===== src/rtl/control_divisor.sv =====
// Run/stop and rate controller: divides clk into clk_out/tick and applies new rates only at full-period boundaries.
// Optional macro DIV_PERIOD_CNT_EN adds a 16-bit period_cnt output counting completed periods.
module control_divisor #(
  parameter int F_IN     = 75000000,
  parameter int CNT_W    = 26,
  parameter int DEF_HALF = F_IN / 2
) (
  input  logic             clk,
  input  logic             rst,
  input  logic             en,
  input  logic             cfg_valid,
  input  logic [CNT_W-1:0] cfg_half,
  output logic             cfg_ready,
  output logic             clk_out,
  output logic             tick,
  output logic             running
`ifdef DIV_PERIOD_CNT_EN
  ,
  output logic [15:0]      period_cnt
`endif
);

  typedef enum logic [1:0] {
    ST_STOP  = 2'd0,
    ST_RUN   = 2'd1,
    ST_DRAIN = 2'd2
  } state_t;

  localparam logic [CNT_W-1:0] DEF_EFF = (DEF_HALF == 0) ? CNT_W'(1) : CNT_W'(DEF_HALF);

  state_t           state;
  logic [CNT_W-1:0] count;
  logic [CNT_W-1:0] half;
  logic [CNT_W-1:0] pending;
  logic             pend;

  logic xfer;
  logic toggle;
  logic rise;
  logic fall;
  logic quick_stop;

  // A zero half-period would never toggle, so it is promoted to 1 (clk/2)
  function automatic logic [CNT_W-1:0] eff_half(input logic [CNT_W-1:0] v);
    return (v == '0) ? CNT_W'(1) : v;
  endfunction

  assign cfg_ready  = (state == ST_STOP) || ((state == ST_RUN) && !pend);
  assign running    = (state != ST_STOP);
  assign xfer       = cfg_valid && cfg_ready;
  assign toggle     = (count == (half - CNT_W'(1)));
  assign rise       = toggle && !clk_out;
  assign fall       = toggle && clk_out;
  // Stopping at the very start of a period needs no drain: the output is already low
  assign quick_stop = (state == ST_RUN) && !en && !clk_out && (count == '0);

  always_ff @(posedge clk or posedge rst) begin
    if (rst) begin
      state   <= ST_STOP;
      count   <= '0;
      half    <= DEF_EFF;
      pending <= '0;
      pend    <= 1'b0;
      clk_out <= 1'b0;
      tick    <= 1'b0;
`ifdef DIV_PERIOD_CNT_EN
      period_cnt <= 16'd0;
`endif
    end else begin
      case (state)
        ST_STOP: begin
          count   <= '0;
          clk_out <= 1'b0;
          tick    <= 1'b0;
          pend    <= 1'b0;
          if (xfer) begin
            half <= eff_half(cfg_half);
          end else if (pend) begin
            half <= pending;
          end
          if (en) begin
            state <= ST_RUN;
`ifdef DIV_PERIOD_CNT_EN
            period_cnt <= 16'd0;
`endif
          end
        end
        ST_RUN, ST_DRAIN: begin
          if (quick_stop) begin
            state   <= ST_STOP;
            count   <= '0;
            clk_out <= 1'b0;
            tick    <= 1'b0;
            pend    <= 1'b0;
            if (xfer) begin
              half <= eff_half(cfg_half);
            end else if (pend) begin
              half <= pending;
            end
          end else begin
            tick <= rise;
            if (toggle) begin
              count   <= '0;
              clk_out <= ~clk_out;
            end else begin
              count <= count + CNT_W'(1);
            end
            // Falling edge closes a full period: safe point for rate change and stop
            if (fall) begin
`ifdef DIV_PERIOD_CNT_EN
              period_cnt <= period_cnt + 16'd1;
`endif
              if (pend) begin
                half <= pending;
                pend <= 1'b0;
              end
              if ((state == ST_DRAIN) || !en) begin
                state <= ST_STOP;
              end
            end else if ((state == ST_RUN) && !en) begin
              state <= ST_DRAIN;
            end
            if (xfer) begin
              pending <= eff_half(cfg_half);
              pend    <= 1'b1;
            end
          end
        end
        default: begin
          state   <= ST_STOP;
          count   <= '0;
          clk_out <= 1'b0;
          tick    <= 1'b0;
          pend    <= 1'b0;
        end
      endcase
    end
  end

endmodule


===== config.mk =====
export PLATFORM = asap7
export DESIGN_NAME = control_divisor
export DESIGN_NICKNAME = d
export VERILOG_FILES = /design/src/rtl/control_divisor.sv
export SDC_FILE = /design/constraint.sdc
export NUM_CORES = 1
export LEC_CHECK = 0
export BUFFER_PORTS_ARGS = -buffer_cell BUFx4_ASAP7_75t_R
export CAP_MARGIN = 20
export CORE_ASPECT_RATIO = 1.2
export CORE_MARGIN = 1.5
export CORE_UTILIZATION = 40
export CORNER = TC
export CTS_BUF_LIST = BUFx4_ASAP7_75t_R
export CTS_CLUSTER_DIAMETER = 10
export CTS_CLUSTER_SIZE = 16
export DETAILED_ROUTE_END_ITERATION = 8
export PLACE_DENSITY = 0.65
export SETUP_SLACK_MARGIN = 50.0
export SLEW_MARGIN = 0
export SYNTH_ARGS = -nofsm -noshare
export SYNTH_HDL_FRONTEND = slang
export SYNTH_SLANG_ARGS = --single-unit

===== constraint.sdc =====
# times in ps, capacitances in fF
create_clock -name clk -period 416 [get_ports clk]
set_clock_uncertainty 20 [all_clocks]
set_input_delay 62.4 -clock clk [delete_from_list [all_inputs] [get_ports clk]]
set_output_delay 62.4 -clock clk [all_outputs]
set_load 10 [all_outputs]

==> qor.yml, run 1 <==
timing:
  worstMarginPinSlew_ps: 155.0
  fin_tns_setup_ps: -755.7
  finalCritPeriodShare: 1.070
  period_needed_ps: 445.3
  maxSlewViolCount: 0
  max_slew_margin: 0.5156
  max_freq_mhz: 2246
  hold_viol_final: 0
  rsz0062_at_grt: "yes"
  setup_violations: 36
  worst_slack_ps: -29.26
detailed_routing:
  highest_layer: "M5"
  routed-wl-m4_um: 152
  drtIter0Drc: 190
  vias: 7977
  ant_nets: 0
  wl_m2_um: 916
  drc_errors: 0
  routed-wl-m3_um: 1357
  drt_first_pass_iters: 4
  vias_per_cell: 7.414
  wl_um: 2478
  drt-wirelength-per-cell_um: 2.303
synthesis:
  synthTopCellsByArea: "DFFASRHQNx1, OA211x2, AO31x2, XNOR2x2, XOR2x2"
  synth_xor_area_frac: 0.09741
  ys_ff_latch: 83
  synth_ff_type: "DFFASRHQNx1"
  synth.largest_area_cell: "DFFASRHQNx1"
  synthAdderAreaFrac: 0
  synth-compound-area-share: 0.2822
  yosys_warnings: 1
  synth-seq-area-share: 0.3128
  synth-simple-area-share: 0.2351
  synth_cell_types: 33
  syn_area_per_cell_um2: 0.1399
  yosysTopAreaCellShare: 0.3128
  syn_area_um2: 100.6
  synthCells: 719
  synth_comb_area_leader: "compound AO/OA/AOI/OAI gates"
  async_reset_ff_frac: 1.000
final_layout:
  final_cell_mix: "BUFx3, DFFASRHQNx1, TIEHIx1"
  final_common_cell: "BUFx3"
  utilization: 0.5209
  num_antenna_cells: 0
  syn_to_final_growth_pct: 27.00
  finalNetCount: 975
  fin_cells: 1076
  drive_above_1_share: 0.4611
setup_path:
  r2r_end: "half[15]"
  crit_slowest_cell: "DFFASRHQNx1"
  critPathTopFamily: "simple AND/OR/NAND/NOR gates"
  r2r_cells: 9
  r2r-start: "half[2]"
  crit_path_end: "half[15]"
  end_kind: "register"
  critPathKind: "reg -> reg"
  critPathArrivalTime_ps: 488
  crit_start: "half[2]"
  path_max_fanout: 6
  path_buf_inv: 2
  cp-start-kind: "register"
  reg2reg_slack_ps: -29
  slowest_delay_ps: 66
  path_depth: 9
  crit_chain: "AND5x2 > BUFx6f > AND5x2 > AND4x1 > XOR2x2 > OR5x1 > OR5x1 > BUFx3 > OA211x2"
  cp_data_required_time_ps: 459
placement:
  place_ws_ps: -20.28
  gp_congestion: 0.5626
  hpwl_um: 1761
  io_buffers: 33
  dp_cells: 1007
power:
  p_leak_nw: 111.0
  peakVddDrop_mv: 4.372
  power_density_nw_per_um2: 14580
clocking:
  clk_pin_slew_worst_paths_ps: 27
  htree_levels: 3
  cts.sinks: 83
  numCtsBuffers: 9
  cts_max_path_buffers: 2
  clk_latency_ps: 68
  cts-root-buf: "BUFx4"
  cts_tree: "done"
status:
  violations: "setup timing"
  status: "finished with violations"
floorplanning:
  die_y_um: 20.37
  num_rows: 63
  start_util: 0.4101
  fp.dieArea_um2: 356.0
  core_area_um2: 245.3
  fp.dieW_um: 17.48
  boundaryPins: 34
worst_hold_path:
  hold_class: "in -> reg"
grt:
  grt_pass1_wl_um: 3784
  grt_pass1_vias: 7199
  grt-ovfl-total: 0
  grtUsageTotal: 0.08378
  grt_max_degree: 44
flow_run:
  drv_cap: 0
how the worst min path moves through the flow:
stage,from,end,cells past startpoint
2_1_floorplan,pending[0],pending[0],1
3_3_place_gp,pending[0],pending[0],1
3_5_place_dp,pending[0],pending[0],1
4_1_cts,cfg_half[16],pending[16],2
5_1_grt,cfg_half[13],pending[13],2
6_report,cfg_half[13],pending[13],2
cell usage after synthesis, types with 27 or more instances:
| cell | count |
|---|---|
| AOI22x1 | 28 |
| AO21x1 | 30 |
| AND4x1 | 41 |
| OA21x2 | 29 |
| AOI21x1 | 30 |
| OA211x2 | 58 |
| NAND2x1 | 41 |
| AO31x2 | 27 |
| OR3x1 | 43 |
| NOR2x1 | 28 |
| INVx1 | 40 |
| DFFASRHQNx1 | 83 |
| XOR2x2 | 29 |
| XNOR2x2 | 31 |
| BUFx2 | 59 |
where the power goes:
group	switching [W]	internal, W
clock	0.0000863	0.0000523
combinational	0.000648	0.000718
sequential	0.0000642	0.000294
total	0.000799	0.00106
stage by stage:
step           total power, W  instance area, µm²  hold WS (ps)
3_5_place_dp         0.001594               117.8         36.84
2_1_floorplan        0.001376               104.8         34.73
5_1_grt              0.001924               127.8        0.9890
3_3_place_gp         0.001587               117.8         36.26
6_report             0.001863               127.8         5.717
4_1_cts              0.001836               124.6       0.02525
state kept, by name (all words and copies together) (netlist names):
name     count
count       26
half        26
pending     26
state        2
clk_out      1
pend         1
tick         1
cell type report:
type | count | area [µm²]
inverter | 40 | 1.779
timing repair buffer | 205 | 22.31
sequential | 83 | 31.46
clock inverter | 5 | 0.3791
tap | 126 | 3.674
clock buffer | 11 | 1.123
multi-input combinational | 523 | 63.39
tie | 83 | 3.630
fill | 1239 | 117.5
what timing repair did:
item                                    4_1_cts  5_1_grt
endpoints found under the setup margin       81       82
setup buffers                                 9        5
hold buffers                                  2       22
endpoints found under the hold margin         2       22
resized for setup                            38       19
cloned                                       13        2
pin swaps                                    19        6
kinds of logic (layout without fill, tap and decap cells):
group           Yosys count  count (layout)
xor+xnor                 61              61
buf+inv                 112             261
simple gates            243             243
flops                    83              83
other cells               1              83
compound gates          219             219
metal layers:
layer	GRT usage	vias to the layer above
M7	0	-
M6	0	0
M5	0.01966	0
M4	0.01409	29
M3	0.1891	325
M2	0.1797	4628
M1	-	2995
(Power assumes the default switching activity.)
==> run 2, diff against run 1 <==
Settings changed: SKIP_LAST_GASP set to 1.
Clock period 416 ps to 409 ps, I/O delays scaled along.
==> run 2 against run 1 <==
The run still ends with setup timing unresolved. Cell count fell by 0.74%. Critical path depth is the same. Sequential power rose by 2%. Total power is 1.7% lower. Count of clock-buffer cells in the layout down 1. Maximum frequency fell by 0.76%. Critical endpoint is now half[14].
==> qor.yml, run 2 (synthesis gave the netlist of run 1 again) <==
power:
  power_density_nw_per_um2: 14680  # +0.67%
  power_w: 0.001831  # -1.7%
  p_leak_nw: 104.4  # -6.0%
  peakVddDrop_mv: 7.660  # +75%
worst_hold_path:
  hold_class: "in -> async"
final_layout:
  num_antenna_cells: 0  # unchanged
  syn_to_final_growth_pct: 23.95
  multiInputGateArea_um2: 62.75  # -1.0%
  seq_area_um2: 31.46  # unchanged
  finalNetCount: 967  # -0.82%
  drive_above_1_share: 0.4448  # -0.01625
  num-fill-cells: 1245  # +0.48%
  final_cell_mix: "BUFx3, DFFASRHQNx1, TIEHIx1"
  top_regs: "count x26, half x26, pending x26"
  fin_cells: 1068  # -0.74%
  final_common_cell: "BUFx3"
  utilization: 0.5084  # -0.01254
status:
  status: "finished with violations"
  violations: "setup timing"
detailed_routing:
  vias: 7920  # -0.71%
  wl_um: 2441  # -1.5%
  routed-wl-m4_um: 185  # +22%
  drc_errors: 0  # unchanged
  drt-wirelength-per-cell_um: 2.286  # -0.76%
  wl_m2_um: 913  # -0.33%
  vias_per_cell: 7.416  # about the same
  drtIter0Drc: 220  # +16%
  drt_first_pass_iters: 4  # unchanged
  ant_nets: 0  # unchanged
  routed-wl-m3_um: 1305  # -3.8%
setup_path:
  cp-start-kind: "register"
  reg2reg_slack_ps: -40  # -10 ps
  end_kind: "register"
  path_depth: 9  # unchanged
  crit_chain: "BUFx3 > XNOR2x2 > OR4x1 > OA211x2 > OR4x1 > OR5x1 > OR5x1 > BUFx6f > OA211x2"
  r2r_cells: 9  # unchanged
  critPathKind: "reg -> reg"
  r2r-start: "half[4]"
  path_buf_inv: 2  # unchanged
  critPathArrivalTime_ps: 490  # +2 ps
  path_max_fanout: 26  # +20
  r2r_end: "half[14]"
  crit_slowest_cell: "DFFASRHQNx1"
  critPathTopFamily: "simple AND/OR/NAND/NOR gates"
  slowest_delay_ps: 72  # +6 ps
  crit_path_end: "half[14]"
  crit_start: "half[4]"
  cp_data_required_time_ps: 450  # -9 ps
floorplanning:
  boundaryPins: 34  # unchanged
  start_util: 0.4101  # unchanged
  num_rows: 63  # unchanged
  fp.dieW_um: 17.48  # unchanged
  die_y_um: 20.37  # unchanged
  fp.dieArea_um2: 356.0  # unchanged
  core_area_um2: 245.3  # unchanged
placement:
  io_buffers: 33  # unchanged
  hpwl_um: 1705  # -3.2%
  dp_cells: 1000  # -0.70%
  gp_congestion: 0.5619  # -0.12%
timing:
  maxSlewViolCount: 0  # unchanged
  rsz0062_at_grt: "yes"
  finalCritPeriodShare: 1.097  # +0.02666
  period_needed_ps: 448.7  # +3.413 ps
  setup_violations: 55  # +53%
  fin_tns_setup_ps: -1353  # -597.7 ps
  worst_slack_ps: -39.68  # -10.41 ps
  hold_viol_final: 0  # unchanged
  max_slew_margin: 0.3851  # -0.1305
  max_freq_mhz: 2229  # -0.76%
  worstMarginPinSlew_ps: 196.8  # +41.74 ps
grt:
  grt_pass1_vias: 7061  # -1.9%
  grt_max_degree: 56  # +27%
  grt_pass1_wl_um: 3709  # -2.0%
  grtUsageTotal: 0.08117  # -0.002613
  grt-ovfl-total: 0  # unchanged
clocking:
  cts_max_path_buffers: 2  # unchanged
  cts.sinks: 83  # unchanged
  cts-root-buf: "BUFx4"
  clk_latency_ps: 67  # about the same
  numCtsBuffers: 9  # unchanged
  clk_pin_slew_worst_paths_ps: 27  # about the same
  cts_tree: "done"
  htree_levels: 3  # unchanged
flow_run:
  drv_cap: 0  # unchanged
## run 2: cell count changes in the layout (fill, tap and decap cells not counted), sizes merged
| cell | delta |
|---|---|
| BUF | -10 |
| AND5 | +1 |
| INV | +1 |
## run 2: layout make-up
cell class / count / share of cell area
Tap cell: 126 / 0.02947
Inverter: 40 / 0.01427
Clock buffer: 10 / 0.008186
Tie cell: 83 / 0.02912
Multi-Input combinational cell: 524 / 0.5033
Sequential cell: 83 / 0.2524
Timing Repair Buffer: 196 / 0.1601
Clock inverter: 6 / 0.003158
## run 2: repair_timing
item,CTS,global route
pin swaps,7,4
hold buffers,5,21
cloned,8,6
resized for setup,38,12
setup endpoints to repair,83,82
setup buffers,8,4
hold endpoints to repair,5,21
## run 2: per-stage QoR
step	worst slack [ps]	area, µm²	hold slack [ps]
after global placement	-23.71	116.7	36.27
final	-39.68	124.7	11.12
after CTS	-32.12	121.7	0.03356
after global routing	-43.65	124.7	11.40
after detailed placement	-25.94	116.7	37.84
after floorplan	-48.51	104.8	34.73
## run 2: metal layers
layer,track usage,up-vias,share of wire
M1,-,2984,-
M2,0.1866,4489,0.37
M3,0.1749,421,0.53
M4,0.01564,26,0.076
M5,0.01424,0,0.014
M6,0,0,0
M7,0,-,0
## run 2: worst min-delay path by stage
stage	endpoint	slack [ps]	cells after the start
3_5_place_dp	pending[0]	38	1
6_report	pending[16]	11	2
2_1_floorplan	pending[0]	35	1
3_3_place_gp	pending[0]	36	1
5_1_grt	state[0]	11	3
4_1_cts	pending[7]	0.03	2
## run 2: report_power, final
| part | switching, W | internal, W | total [W] |
|---|---|---|---|
| clock network | 0.0000875 | 0.0000486 | 0.000136 |
| registers | 0.0000667 | 0.000299 | 0.000366 |
| logic | 0.000642 | 0.000687 | 0.00133 |
## run 2: worst reg2reg max path, stage by stage, from the launching register on
cell and delay, ps:
DFFASRHQNx1 72, BUFx3 28, XNOR2x2 36, OR4x1 36
OA211x2 40, OR4x1 36, OR5x1 52, OR5x1 50
BUFx6f 30, OA211x2 44
==> run 3, diff against run 2 <==
Settings changed: SKIP_CTS_REPAIR_TIMING set to 1.
==> run 3 against run 2 <==
The flow still finishes with violations (setup timing). Total power is 1.1% lower. Count of clock-buffer cells in the layout unchanged. Cell area is 0.67% lower. Critical path type unchanged. Utilization is 0.34 points lower.
==> qor.yml, run 3 (synthesis gave the netlist of run 1 again) <==
status:
  status: "finished with violations"
  violations: "setup timing"
power:
  power_density_nw_per_um2: 14620  # -0.43%
  peakVddDrop_mv: 6.751  # -12%
  p_leak_nw: 102.9  # -1.4%
floorplanning:
  start_util: 0.4101  # unchanged
  core_area_um2: 245.3  # unchanged
  fp.dieArea_um2: 356.0  # unchanged
  boundaryPins: 34  # unchanged
  num_rows: 63  # unchanged
  fp.dieW_um: 17.48  # unchanged
  die_y_um: 20.37  # unchanged
detailed_routing:
  vias: 7924  # +0.051%
  drt_first_pass_iters: 4  # unchanged
  drtIter0Drc: 236  # +7.3%
  vias_per_cell: 7.433  # +0.24%
  drt-wirelength-per-cell_um: 2.244  # -1.8%
  drc_errors: 0  # unchanged
  wl_um: 2392  # -2.0%
  ant_nets: 0  # unchanged
timing:
  hold_viol_final: 0  # unchanged
  rsz0062_at_grt: "yes"
  worstMarginPinSlew_ps: 193.5  # -3.238 ps
  period_needed_ps: 451.3  # +2.628 ps
  finalCritPeriodShare: 1.103  # +0.006426
  worst_slack_ps: -42.31  # -2.628 ps
  maxSlewViolCount: 0  # unchanged
  max_slew_margin: 0.3952  # +0.01012
  max_freq_mhz: 2216  # -0.58%
  setup_violations: 55  # unchanged
setup_path:
  critPathKind: "reg -> reg"
  reg2reg_slack_ps: -42  # -3 ps
  r2r-start: "half[2]"
  end_kind: "register"
  critPathArrivalTime_ps: 493  # +3 ps
  cp_data_required_time_ps: 451  # about the same
  path_max_fanout: 26  # unchanged
  cp-start-kind: "register"
  crit_start: "half[2]"
clocking:
  clk_pin_slew_worst_paths_ps: 27  # about the same
  numCtsBuffers: 9  # unchanged
  cts_tree: "done"
  cts_max_path_buffers: 2  # unchanged
  clk_latency_ps: 67  # about the same
  cts.sinks: 83  # unchanged
  htree_levels: 3  # unchanged
  cts-root-buf: "BUFx4"
final_layout:
  drive_above_1_share: 0.4415  # -0.003309
  top_regs: "count x26, half x26, pending x26"
  final_area_um2: 123.8  # -0.67%
  num_antenna_cells: 0  # unchanged
  final_common_cell: "BUFx3"
  syn_to_final_growth_pct: 23.12
  final_cell_mix: "BUFx3, DFFASRHQNx1, TIEHIx1"
  finalNetCount: 965  # -0.21%
grt:
  grt_max_degree: 56  # unchanged
  grt_pass1_vias: 6868  # -2.7%
  grtUsageTotal: 0.07792  # -0.003250
  grt_pass1_wl_um: 3580  # -3.5%
  grt-ovfl-total: 0  # unchanged
placement:
  place_area_um2: 116.7  # unchanged
  place_ws_ps: -25.94  # unchanged
  hpwl_um: 1705  # unchanged
  gp_congestion: 0.5619  # unchanged
  io_buffers: 33  # unchanged
flow_run:
  drv_cap: 0  # unchanged
worst_hold_path:
  hold_class: "in -> async"
## run 3: path summary, 6_finish.rpt
kind / endpoint / cells past startpoint
setup / recovery: half[6] / 8
hold / removal: pending[16] / 2
setup reg to reg: half[6] / 8
hold reg to reg: pending[0] / 1
max in group asynchronous: count[4] / 3
min in group clk: pend / 3
## run 3: metal layers
metal  vias to the layer above  GRT usage  wire (µm)
M7                           -          0          0
M6                           0          0          0
M3                         415     0.1624       1258
M2                        4500     0.1840        908
M5                           0    0.01537         48
M4                          29    0.01530        177
M1                        2980          -          -
## run 3: area by class of cell
type,count,area [µm²]
fillers,1247,121.4
multi-input cells,524,62.48
flip-flops and latches,83,31.46
repair buffers,194,19.41
well taps,126,3.674
tie cells,83,3.630
inverters,40,1.779
clock buffers,10,1.021
clock inverters,6,0.3937
## run 3: critical path: stages (launching register included)
cell and delay, ps:
DFFASRHQNx1 72, AND5x2 52, AND5x1 42, XNOR2x2 38, OR5x1 48, OR5x1 43, OR5x1 54, BUFx6f 28
OA211x2 39
## run 3: metrics by stage
step	setup TNS, ps	hold WS, ps	util	total power [W]	std cells
6_report	-1124	12.32	0.5050	0.001811	1066
3_3_place_gp	-665.1	36.27	0.4759	0.001589	1000
2_1_floorplan	-1425	34.73	-	0.001401	801
4_1_cts	-957.0	-3.916	0.4817	0.001731	1016
3_5_place_dp	-751.8	37.84	0.4759	0.001596	1000
5_1_grt	-1472	10.86	0.5050	0.001876	1066
## run 3: power by group
| group | internal (W) | switching [W] | total [W] | leakage (nW) |
|---|---|---|---|---|
| Clock | 0.0000486 | 0.0000876 | 0.000136 | 1.58 |
| Combinational | 0.000675 | 0.000634 | 0.00131 | 87.8 |
| Sequential | 0.000299 | 0.0000653 | 0.000364 | 13.5 |
| Total | 0.00102 | 0.000787 | 0.00181 | 103 |
